$ cat src/rtl/dl_shift_arb.sv
// Round-robin arbiter sharing one barrel shifter among NUM_REQ requesters,
// each with a private registered response slot. Left shift: DL_SHIFT_ARB_LSHIFT_EN.
module dl_shift_arb #(
  parameter  int NUM_BITS = 32,
  parameter  int NUM_REQ  = 2,
  localparam int SHAMT_W  = $clog2(NUM_BITS)
) (
  input  logic                        clk,
  input  logic                        rst,
  input  logic [NUM_REQ-1:0]          req_valid,
  output logic [NUM_REQ-1:0]          req_ready,
  input  logic [NUM_REQ-1:0]          req_sh_type,
  input  logic [NUM_REQ-1:0]          req_sh_dir,
  input  logic [NUM_REQ*NUM_BITS-1:0] req_data,
  input  logic [NUM_REQ*SHAMT_W-1:0]  req_shamt,
  output logic [NUM_REQ-1:0]          rsp_valid,
  input  logic [NUM_REQ-1:0]          rsp_ready,
  output logic [NUM_REQ*NUM_BITS-1:0] rsp_data
);

  localparam int PTR_W = $clog2(NUM_REQ);
  localparam logic [PTR_W:0] NREQ = (PTR_W+1)'(NUM_REQ);

  logic [PTR_W-1:0]            rr_ptr_q, rr_ptr_d;
  logic [NUM_REQ-1:0]          rsp_valid_q, rsp_valid_d;
  logic [NUM_REQ*NUM_BITS-1:0] rsp_data_q, rsp_data_d;

  logic [NUM_REQ-1:0] elig, grant;
  logic [PTR_W-1:0]   gidx, pick;
  logic [PTR_W:0]     scan;
  logic               found;

  function automatic logic [NUM_BITS-1:0] shift_right(input logic [NUM_BITS-1:0] v,
                                                      input logic [SHAMT_W-1:0] sh,
                                                      input logic fill);
    logic signed [NUM_BITS:0] ext;
    ext = $signed({fill, v});
    ext = ext >>> sh;
    return ext[NUM_BITS-1:0];
  endfunction

  function automatic logic [NUM_BITS-1:0] bitrev(input logic [NUM_BITS-1:0] v);
    logic [NUM_BITS-1:0] r;
    for (int b = 0; b < NUM_BITS; b++) r[b] = v[NUM_BITS-1-b];
    return r;
  endfunction

  assign elig = req_valid & (~rsp_valid_q | rsp_ready);

  // Scan from rr_ptr with wrap; scan never exceeds 2*NUM_REQ-2 so one subtract suffices.
  always_comb begin
    grant = '0;
    gidx  = '0;
    found = 1'b0;
    scan  = '0;
    pick  = '0;
    for (int k = 0; k < NUM_REQ; k++) begin
      scan = {1'b0, rr_ptr_q} + (PTR_W+1)'(k);
      if (scan >= NREQ) scan = scan - NREQ;
      pick = scan[PTR_W-1:0];
      if (!found && elig[pick]) begin
        found       = 1'b1;
        grant[pick] = 1'b1;
        gidx        = pick;
      end
    end
  end

  assign req_ready = rst ? '0 : grant;

  logic [NUM_BITS-1:0] op_data, sh_in, sh_out, sh_res;
  logic [SHAMT_W-1:0]  op_shamt;
  logic                op_type, sh_fill;

  assign op_data  = req_data[gidx*NUM_BITS +: NUM_BITS];
  assign op_shamt = req_shamt[gidx*SHAMT_W +: SHAMT_W];
  assign op_type  = req_sh_type[gidx];

`ifdef DL_SHIFT_ARB_LSHIFT_EN
  logic op_dir;
  assign op_dir  = req_sh_dir[gidx];
  assign sh_in   = op_dir ? bitrev(op_data) : op_data;
  assign sh_fill = op_type & ~op_dir & sh_in[NUM_BITS-1];
  assign sh_out  = shift_right(sh_in, op_shamt, sh_fill);
  assign sh_res  = op_dir ? bitrev(sh_out) : sh_out;
`else
  logic unused_dir;
  assign unused_dir = ^req_sh_dir;
  assign sh_in   = op_data;
  assign sh_fill = op_type & sh_in[NUM_BITS-1];
  assign sh_out  = shift_right(sh_in, op_shamt, sh_fill);
  assign sh_res  = sh_out;
`endif

  // A grant in the same cycle as a drain keeps the slot full with no bubble.
  always_comb begin
    rsp_valid_d = (rsp_valid_q & ~rsp_ready) | grant;
    rsp_data_d  = rsp_data_q;
    for (int i = 0; i < NUM_REQ; i++)
      if (grant[i]) rsp_data_d[i*NUM_BITS +: NUM_BITS] = sh_res;
    rr_ptr_d = rr_ptr_q;
    if (found) rr_ptr_d = (gidx == PTR_W'(NUM_REQ-1)) ? '0 : gidx + PTR_W'(1);
  end

  always_ff @(posedge clk or posedge rst) begin
    if (rst) begin
      rr_ptr_q    <= '0;
      rsp_valid_q <= '0;
      rsp_data_q  <= '0;
    end else begin
      rr_ptr_q    <= rr_ptr_d;
      rsp_valid_q <= rsp_valid_d;
      rsp_data_q  <= rsp_data_d;
    end
  end

  assign rsp_valid = rsp_valid_q;
  assign rsp_data  = rsp_data_q;

endmodule

$ cat config.mk
export PLATFORM = ihp-sg13g2
export DESIGN_NAME = dl_shift_arb
export DESIGN_NICKNAME = d
export VERILOG_FILES = /design/src/rtl/dl_shift_arb.sv
export SDC_FILE = /design/constraint.sdc
export NUM_CORES = 1
export LEC_CHECK = 0
export ABC_AREA = 1
export BUFFER_PORTS_ARGS = -buffer_cell sg13g2_buf_4
export CORE_MARGIN = 24
export CORE_UTILIZATION = 50
export CTS_CLUSTER_DIAMETER = 40
export DETAILED_ROUTE_END_ITERATION = 6
export PLACE_DENSITY = 0.88
export SLEW_MARGIN = 30
export SYNTH_ARGS = -nofsm -noshare
export SYNTH_HDL_FRONTEND = slang
export SYNTH_SLANG_ARGS = --single-unit
export TNS_END_PERCENT = 1
$ cat constraint.sdc
create_clock -name clk -period 1.3 [get_ports clk]
set_input_delay 0.065 -clock clk [delete_from_list [all_inputs] [get_ports clk]]
set_output_delay 0.065 -clock clk [all_outputs]
set_load 0.005 [all_outputs]
# == After elaboration in Yosys (flattened, before gate mapping) ==
# Cells that the tools add are included.
# totals
register_bits,67
in_bits,84
output_inout_bits,68
word_cells,51
# op_classes
n_addsub,4
multipliers,1
order_cmp,7
shift,3
mux,20
bitwise_logic,8
reduce_logical,4
# ops
op,count
variable part select 64 x 7 -> 32 bit,1
>>> shifter 33 x 5 -> 32 bit,1
2-to-1 mux 1 bit,15
variable part select 10 x 5 -> 5 bit,1
less-than comparator 1 x 2 -> 1 bit (second input constant),3
2-to-1 mux 2 bit,3
OR 2 bit,3
AND 2 bit,2
multiplier 1 x 3 -> 4 bit (second input constant),1
inverter 2 bit,2
logical AND 1 bit,3
adder 1 x 1 -> 2 bit (second input constant),1
demux 1 bit (select 1 bit),2
greater-or-equal comparator 1 bit (second input constant),2
greater-or-equal comparator 1 x 2 -> 1 bit (second input constant),1
greater-or-equal comparator 2 bit (second input constant),1
subtractor 1 bit (second input constant),2
adder 1 bit (second input constant),1
AND 1 bit,1
zero test 1 bit,1

# == Depth between registers and ports, before layout ==
# Gate-level depths: netlist of the first run.
# depth
ltp_word,13
depth_mapped,18
ltp_nobuf,16

# == Least setup slack after synthesis of the first run ==
# Ideal clock, no wire load.
# synth_timing
path_type,register to register
from,"register rsp_valid_q[0], in the netlist rsp_valid[0]"
to,"register rsp_data_q[7], in the netlist rsp_data[7]"
setup_time_ns,0.117
t_arrival_ns,1.244
t_required_ns,1.183
slack_ns,-0.061
stages_incl_launch_ff,14
period_less_slack_ns,1.361
cell_sequence,dfrbpq_1 nand2_2 nand3_1 buf_4 nand3_1 nand2_2 buf_8 buf_8 nand3_1 o21ai_1 nand2_2 nand3_1 nand3_1 nand2_1
# synth_between
elab_chain_cells,13
word_cells_on_any_way,22
classes_between,mul: 1; shift: 3; mux: 11; bitwise: 5; reduce/logical: 2
# synth_lines
element,line,source
"start, declared",25,"logic [NUM_REQ-1:0] rsp_valid_q, rsp_valid_d;"
"start signal, assigned",112,rsp_valid_q <= rsp_valid_d;
inverter 2 bit *,48,assign elig = req_valid & (~rsp_valid_q | rsp_ready);
OR 2 bit *,48,
AND 2 bit *,48,
branches (longest 10 deep; another with multiplier 1 x 3 -> 4 bit),--,
"end signal, assigned",113,rsp_data_q <= rsp_data_d;
"end, declared",26,"logic [NUM_REQ*NUM_BITS-1:0] rsp_data_q, rsp_data_d;"
# Mark *: on every way between the ends. The select of a mux whose other input is x is not followed.
# A chain may end at the register's enable or synchronous reset.

# == Worst setup path in the final report of the first run ==
# layout_timing
from,"register rsp_valid_q[0], in the netlist rsp_valid[0]"
to,"register rsp_data_q[54], in the netlist rsp_data[54]"
# Same word-level chain as after synthesis.

==> results of run 1 <==
-- report_power, final --
group          switching, uW  internal, uW
Combinational           1770          1860
Clock                    597           956
Sequential               290          3780
Total                   2660          6600
-- kinds of logic after synthesis --
logic type,Yosys count,synth area share (%)
and+or+nand+nor,594,53.0
buffers and inverters,96,9.44
DFF,67,34.9
AOI/OAI and AO/OA,26,2.61
-- worst max-delay path by stage --
stage,start,cells past startpoint,slack [ns],to
floorplan,rsp_valid[0]$_DFF_PP0_,13,-0.06,rsp_data[7]$_DFFE_PP0P_
global placement,rr_ptr_q$_DFFE_PP0P_,13,-0.23,rsp_data[32]$_DFFE_PP0P_
detailed placement,rsp_valid[0]$_DFF_PP0_,13,-0.32,rsp_data[0]$_DFFE_PP0P_
CTS,rsp_valid[0]$_DFF_PP0_,15,-0.26,rsp_data[0]$_DFFE_PP0P_
global route,rsp_valid[0]$_DFF_PP0_,14,-0.44,rsp_data[54]$_DFFE_PP0P_
finish,rsp_valid[0]$_DFF_PP0_,14,-0.31,rsp_data[54]$_DFFE_PP0P_
-- registers in the layout, indices dropped and copies added, names as in the netlist --
signal,flops
rsp_data,64
rsp_valid,2
rr_ptr_q,1
-- layer usage --
metal / part of all wire [%] / global-route usage, % / up-vias
Metal1: - / - / 3231
Metal2: 53 / 26.6 / 2805
Metal5: 0.12 / 0.0520 / -
Metal4: 5.7 / 0.330 / 2
Metal3: 41 / 14.8 / 245
-- synth_stat cells, types with 8 or more instances --
library cell	count	area share, %
nand2_1	247	19
buf_2	28	2.7
buf_1	15	1.2
nor2_1	12	0.93
buf_8	8	2.0
nand2_2	8	0.93
inv_1	31	1.8
buf_4	8	1.2
dfrbpq_1	67	35
nand3_1	282	27
nor2b_1	12	1.2
nand3b_1	12	1.6
o21ai_1	21	2.0
nand2b_1	20	1.9
-- metrics by stage --
stage	power [uW]	hold WS, ns	instances	util (%)
6_report	9260	0.0402	1069	73.6
5_1_grt	9770	0.0305	1069	73.6
4_1_cts	9200	0.0328	1063	72.5
3_5_place_dp	7560	0.288	1030	69.2
3_3_place_gp	7470	0.286	1030	69.2
2_1_floorplan	5670	0.157	783	-
-- tightest hold or removal path: stages --
cell and delay (ns):
buf_4 0.07, inv_2 0.03, nand2_2 0.04, buf_1 0.08
nand2_1 0.06
-- what timing repair did --
item | CTS | global route
endpoints found under the hold margin | 2 | 0
resized for setup | 29 | 32
cloned | 0 | 0
setup buffers | 2 | 6
hold buffers | 1 | 0
endpoints found under the setup margin | 67 | 67
pin swaps | 26 | 39
-- final cells by class --
cell class	instances	area share [%]
clock inverters	13	0.531
flip-flops and latches	67	24.7
clock buffers	17	2.94
repair buffers	315	30.3
multi-input cells	620	39.8
inverters	37	1.74
==> flow_summary.ini, run 1 <==
[global_routing]
grt_max_degree = 17
grt_pass1_wl_um = 39600
grt_pass1_vias = 5965
grt.total_usage_pct = 10.1
antenna_found_initial = 0
overflow = 0

[worst_hold_path]
hold_path_depth = 5
hold_path_end = rsp_valid[0]$_DFF_PP0_
hp-class = in2reg
hold_start = rsp_ready[0]

[timing]
slew_headroom_pct = 90.6
drv_slew = 0
finalCritPeriodShare_pct = 124
finalCriticalPeriod_ns = 1.61
tightest_slew_ns = 0.235
setup_violations = 64
fin_tns_setup_ns = -16.18
fmax_ghz = 0.620
rsz0062_at_grt = yes
drv_fanout = 1
fin_ws_ns = -0.312
final_hold_viol_count = 0
clock_skew_ns = 0.00574

[placement]
dp_slack_ns = -0.318
dpl.hpwl_um = 21400
numPortBuffers = 149
place_congestion = 0.550
placed_cell_area_um2 = 12500

[synth]
synth_seq_cells = 67
yosysSeqAreaShare_pct = 34.9
ys_warn_count = 1
netlist_area_um2 = 9400
synth_fp_nets = 867
synth_ff_type = dfrbpq_1
synth_area_per_cell_um2 = 12.0
synth_cells = 783
ys_types = 20

[final_layout]
final_common_cell = nand3_1
nNetsFinal = 1142
diodes = 0
postLayoutCellArea_um2 = 13300
area_growth_pct = 41.7
drive_gt1_share_pct = 27.1
n_fill_cell = 863
ff_latch_area_um2 = 3280
multi_input_area_um2 = 5300
final_cell_mix = nand3_1 (282), nand2_1 (229), buf_4 (161)

[cts]
clk_latency_ns = 0.33
cts_buffer_depth = 2
cts_root_buf = buf_4
clock-sinks = 67
cts_tree = built
htree_levels = 4
clk_pin_slew_worst_paths_ns = 0.03
cts_buffers = 17

[run]
drv.max_cap_violation_count = 0

[setup_path]
crit_fanout = 7
cp_slowest_cell = dfrbpq_2
cp.arrival_ns = 1.82
r2r-end = rsp_data[54]$_DFFE_PP0P_
crit_top_cell = nand3_1
crit_buf_inv = 3
timing.critical_path.cells = nand2_2 > nand3_1 > buf_2 > nand3_1 > nand2_2 > buf_8 > nand2_2 > buf_1 > nand3_1 > nand3_1 > nand3_1 > nand3_1 > nand3_1 > nand2_1
r2r-start = rsp_valid[0]$_DFF_PP0_
reg2regPathDepth = 14
crit_type = reg2reg
crit_path_end_kind = register
cp_top_family = simple AND/OR/NAND/NOR gates
rrSetupSlack_ns = -0.31
max_stage_delay_ns = 0.19
startpoint_type = register
required_ns = 1.51

[routing]
vias = 6283
drt-metal2-wl_um = 13800
drt_wl_total_um = 26000
remaining_drc_errors = 0
vias_per_cell = 5.88
drt_iter0_markers = 411
dr.pass1.iters = 5
ant_nets = 0
wl_metal3_um = 10600
route.metal4.wl_um = 1490
wl_per_cell_um = 24.3

[floorplanning]
nWellTaps = 0
coreArea_um2 = 18100
chipWidth_um = 185
dieArea_um2 = 34300
rows = 35
start_util_pct = 51.9
die_h_um = 185
io_pins = 152

[power]
vdd_drop_max_mv = 9.89
power_density_nw_per_um2 = 695
leakage_uw = 0.412

[run_status]
status = finished, violations left
violations = fanout limit, setup timing
Note: power is estimated with default switching activity, not from simulation.
==> run 2, diff against run 1 <==
CTS_BUF_LIST = sg13g2_buf_16   (was not set)
==> flow_summary.ini, run 2 (same netlist as run 1, synthesis figures left out) <==
[run_status]
status = finished, violations left
violations = fanout limit, setup timing

[cts]
cts_tree = built
clk_latency_ns = 0.22
clk_pin_slew_worst_paths_ns = 0.02
htree_levels = 4
cts_root_buf = buf_16
cts_buffers = 17
cts_buffer_depth = 2
clock-sinks = 67
cts_hold_buf = 0

[setup_path]
crit_type = reg2reg
crit_path_end_kind = register
startpoint = rsp_valid[0]$_DFF_PP0_
crit_buf_inv = 3
crit_fanout = 7
startpoint_type = register
crit_top_cell = nand3_1
rrSetupSlack_ns = -0.42
r2r-start = rsp_valid[0]$_DFF_PP0_
timing.critical_path.cells = nand2_2 > nand3_1 > nand2_2 > buf_8 > nand2_2 > nand2_2 > buf_1 > buf_2 > nand2_1 > nand3_1 > nand3_1 > nand3_1 > nand3_1 > nand3_1 > nand2_1
max_stage_delay_ns = 0.19
cp_slowest_cell = dfrbpq_2
required_ns = 1.39
cp.arrival_ns = 1.81
cp_top_family = simple AND/OR/NAND/NOR gates

[timing]
fmax_ghz = 0.583
finalCritPeriodShare_pct = 132
clock_skew_ns = 0.00672
final_hold_viol_count = 0
drv_slew = 0
setup_violations = 64
drv_fanout = 1
fin_tns_setup_ns = -20.54
tightest_slew_ns = 0.245
slew_headroom_pct = 90.2
rsz0062_at_grt = yes
fin_ws_ns = -0.416
finalCriticalPeriod_ns = 1.72

[floorplanning]
dieArea_um2 = 34300
io_pins = 152
die_h_um = 185
rows = 35
nWellTaps = 0
coreArea_um2 = 18100
start_util_pct = 51.9
chipWidth_um = 185

[global_routing]
grt_pass1_wl_um = 41900
antenna_found_initial = 0
grt_pass1_vias = 6131
grt_max_degree = 17
grt.total_usage_pct = 10.8
overflow = 0

[routing]
vias = 6660
wl_per_cell_um = 26.3
drt_iter0_markers = 467
wl_metal3_um = 11000
ant_nets = 0
vias_per_cell = 6.16
drt_wl_total_um = 28400
remaining_drc_errors = 0
route.metal4.wl_um = 2550
dr.pass1.iters = 5
drt-metal2-wl_um = 14800

[final_layout]
largest_reg_flops = 64
drive_gt1_share_pct = 27.4
area_growth_pct = 47.9
postLayoutCellArea_um2 = 13900
final_cell_mix = nand3_1 (282), nand2_1 (228), buf_4 (159)
final_common_cell = nand3_1
diodes = 0
utilization_pct = 76.8
nNetsFinal = 1154

[power]
power.total_uw = 10600
leakage_uw = 0.404
vdd_drop_max_mv = 17.6
power_density_nw_per_um2 = 760

[worst_hold_path]
hp-class = in2async

[placement]
dp_slack_ns = -0.318
placed_cell_area_um2 = 12500
place_congestion = 0.550
dpl.hpwl_um = 21400
numPortBuffers = 149

[run]
drv.max_cap_violation_count = 0
run 2: changes by cell type in the layout (fill, tap and decap cells not counted), sizes merged:
| cell | previous run | this run |
|---|---|---|
| dlygate4sd3 | 1 | 0 |
| buf | 331 | 344 |
run 2: per-stage QoR:
step	instances	hold WS (ns)
finish	1081	0.0991
global route	1081	0.0962
CTS	1068	0.0845
detailed placement	1030	0.288
global placement	1030	0.286
floorplan	783	0.157
run 2: layout make-up:
type | instances | area, um2
multi-input combinational | 620 | 5310
timing repair buffer | 327 | 4220
fill | 758 | 4200
sequential | 67 | 3280
clock buffer | 17 | 771
inverter | 37 | 240
clock inverter | 13 | 70.8
run 2: metal layers:
metal	track usage, %	vias to the layer above	part of all wire [%]
Metal1	-	3251	-
Metal5	0.0520	-	0.42
Metal4	0.792	13	9.0
Metal3	15.0	440	39
Metal2	29.0	2956	52
run 2: worst paths after layout:
| path | to | cells after the start |
|---|---|---|
| max | rsp_data[32]$_DFFE_PP0P_ | 15 |
| min | rsp_data[26]$_DFFE_PP0P_ | 2 |
| max reg2reg | rsp_data[32]$_DFFE_PP0P_ | 15 |
| min reg2reg | rsp_data[22]$_DFFE_PP0P_ | 2 |
| max in group asynchronous | rsp_data[3]$_DFFE_PP0P_ | 4 |
| min in group clk | rsp_valid[1]$_DFF_PP0_ | 4 |
run 2: power by group:
part	internal, uW	switching (uW)
combinational	1920	1870
clock	1910	778
sequential	3790	295
total	7620	2950
run 2: repair_timing:
item                                    4_1_cts  5_1_grt
setup buffers                                 8       14
endpoints found under the setup margin       66       67
pin swaps                                    38       58
resized for setup                            36       41
cloned                                        0        0
==> run 3, diff against run 2 <==
CORE_ASPECT_RATIO = 1.4   (was not set)
GPL_TIMING_DRIVEN = 0   (was not set)
PLACE_DENSITY = 0.86   (was 0.88)
==> flow_summary.ini, run 3 (same netlist as run 1, synthesis figures left out) <==
[run_status]
status = finished, violations left
violations = fanout limit, setup timing

[power]
p_int_uw = 7840
p_seq_share_pct = 37.6
switchingPower_uw = 3050
comb_power_share_pct = 37.9
switching_share_pct = 28.0
pwr-share-clk_pct = 24.5
leakage_uw = 0.399
power_density_nw_per_um2 = 752
vdd_drop_max_mv = 13.3

[setup_path]
required_ns = 1.39
crit_path_end_kind = register
rrSetupSlack_ns = -0.47
r2r-start = rsp_valid[1]$_DFF_PP0_
reg2regPathDepth = 16
startpoint_type = register
crit_fanout = 8
crit_top_cell = nand3_1
cp.arrival_ns = 1.86
timing.critical_path.cells = a21oi_2 > nand2_2 > buf_8 > o21ai_1 > buf_4 > inv_8 > buf_8 > buf_8 > nand3_1 > nand3_1 > buf_1 > buf_1 > nand3_1 > nand3_1 > nand3_1 > nand2_1
max_stage_delay_ns = 0.19
cp_slowest_cell = dfrbpq_2
r2r-end = rsp_data[8]$_DFFE_PP0P_
crit_type = reg2reg

[cts]
cts_root_buf = buf_16
cts_buffer_depth = 2
clock-sinks = 67
cts_tree = built
clk_latency_ns = 0.22
clk_pin_slew_worst_paths_ns = 0.02
htree_levels = 4
cts_hold_buf = 0
cts_buffers = 17

[timing]
finalCritPeriodShare_pct = 136
clock_skew_ns = 0.00904
slew_headroom_pct = 88.2
fmax_ghz = 0.566
rsz0062_at_grt = yes
final_hold_viol_count = 0
drv_slew = 0
tightest_slew_ns = 0.295
whs_ns = 0.0918
drv_fanout = 1
fin_ws_ns = -0.468
setup_violations = 67
finalCriticalPeriod_ns = 1.77
fin_tns_setup_ns = -27.33

[routing]
vias = 6822
vias_per_cell = 6.40
ant_nets = 0
route.metal4.wl_um = 3100
dr.pass1.iters = 4
drt_wl_total_um = 30500
remaining_drc_errors = 0
drt_iter0_markers = 710
wl_per_cell_um = 28.6
drt-metal2-wl_um = 14900
wl_metal3_um = 12400

[placement]
place_congestion = 0.572
numPortBuffers = 149
dpl.hpwl_um = 22700
dp_slack_ns = -1.14

[floorplanning]
dieArea_um2 = 34400
die_h_um = 210
start_util_pct = 51.2
rows = 42
coreArea_um2 = 18400
io_pins = 152
nWellTaps = 0
chipWidth_um = 164

[final_layout]
ff_latch_area_um2 = 3290
diodes = 0
largest_reg_flops = 64
final_common_cell = nand3_1
nNetsFinal = 1139
utilization_pct = 78.8
multi_input_area_um2 = 5370
drive_gt1_share_pct = 31.6
n_fill_cell = 760
final_cell_mix = nand3_1 (282), nand2_1 (218), buf_4 (174)
area_growth_pct = 54.0

[run]
drv.max_cap_violation_count = 0

[global_routing]
grt.total_usage_pct = 11.7
grt_pass1_vias = 6494
grt.metal4_usage_pct = 0.871
antenna_found_initial = 0
overflow = 0
grt_max_degree = 17
grt_pass1_wl_um = 45300
grt_use_metal3_pct = 16.9
grt-busiest-layer = Metal2
use_metal2_pct = 30.3

[worst_hold_path]
hold_path_depth = 3
hold_start = rsp_ready[1]
hp-class = in2reg
hold_path_end = rsp_valid[1]$_DFF_PP0_
run 3: per-stage QoR:
step | instances | area, um2 | power (uW)
3_5_place_dp | 1001 | 12100 | 7430
2_1_floorplan | 783 | 9400 | 5670
5_1_grt | 1066 | 14500 | 11400
4_1_cts | 1056 | 14200 | 10700
3_3_place_gp | 932 | 11600 | 7220
6_report | 1066 | 14500 | 10900
run 3: routing by layer:
metal,vias up,part of all wire (%)
Metal5,-,0.27
Metal4,17,10
Metal3,460,41
Metal2,3117,49
Metal1,3228,-
run 3: how the worst max path moves through the flow:
| stage | from | end | slack (ns) |
|---|---|---|---|
| after floorplan | rsp_valid[0]$_DFF_PP0_ | rsp_data[7]$_DFFE_PP0P_ | -0.06 |
| after global placement | rsp_valid[1]$_DFF_PP0_ | rsp_data[46]$_DFFE_PP0P_ | -0.38 |
| after detailed placement | rsp_valid[0]$_DFF_PP0_ | rsp_data[32]$_DFFE_PP0P_ | -1.14 |
| after CTS | rsp_valid[1]$_DFF_PP0_ | rsp_data[16]$_DFFE_PP0P_ | -0.42 |
| after global routing | rsp_valid[1]$_DFF_PP0_ | rsp_data[18]$_DFFE_PP0P_ | -0.57 |
| final | rsp_valid[1]$_DFF_PP0_ | rsp_data[8]$_DFFE_PP0P_ | -0.47 |
run 3: power by group through the flow:
stage,Clock (uW),Sequential [uW],Combinational [uW]
2_1_floorplan,0,4020,1650
3_3_place_gp,0,4050,3180
3_5_place_dp,0,4080,3350
4_1_cts,2670,4080,3920
5_1_grt,2790,4150,4450
6_report,2670,4090,4130
run 3: critical path, delay by kind of cell, from the launching register on:
family / cells / cell delay, ns
buffers and inverters: 7 / 0.66
and+or+nand+nor: 7 / 0.57
AOI/OAI and AO/OA: 2 / 0.23
DFF: 1 / 0.19
run 3: layout make-up:
| class | count | share of cell area, % |
|---|---|---|
| inverters | 37 | 1.71 |
| clock inverters | 13 | 0.489 |
| clock buffers | 17 | 5.33 |
| multi-input cells | 620 | 37.1 |
| repair buffers | 253 | 25.9 |
| plain buffers | 59 | 6.75 |
| flip-flops and latches | 67 | 22.7 |
run 3: what timing repair did:
action | CTS | global route
endpoints found under the setup margin | 68 | 68
setup buffers | 25 | 11
endpoints found under the hold margin | 0 | 0
gates cloned | 0 | 0
pin swaps | 84 | 60
resized for setup | 174 | 36
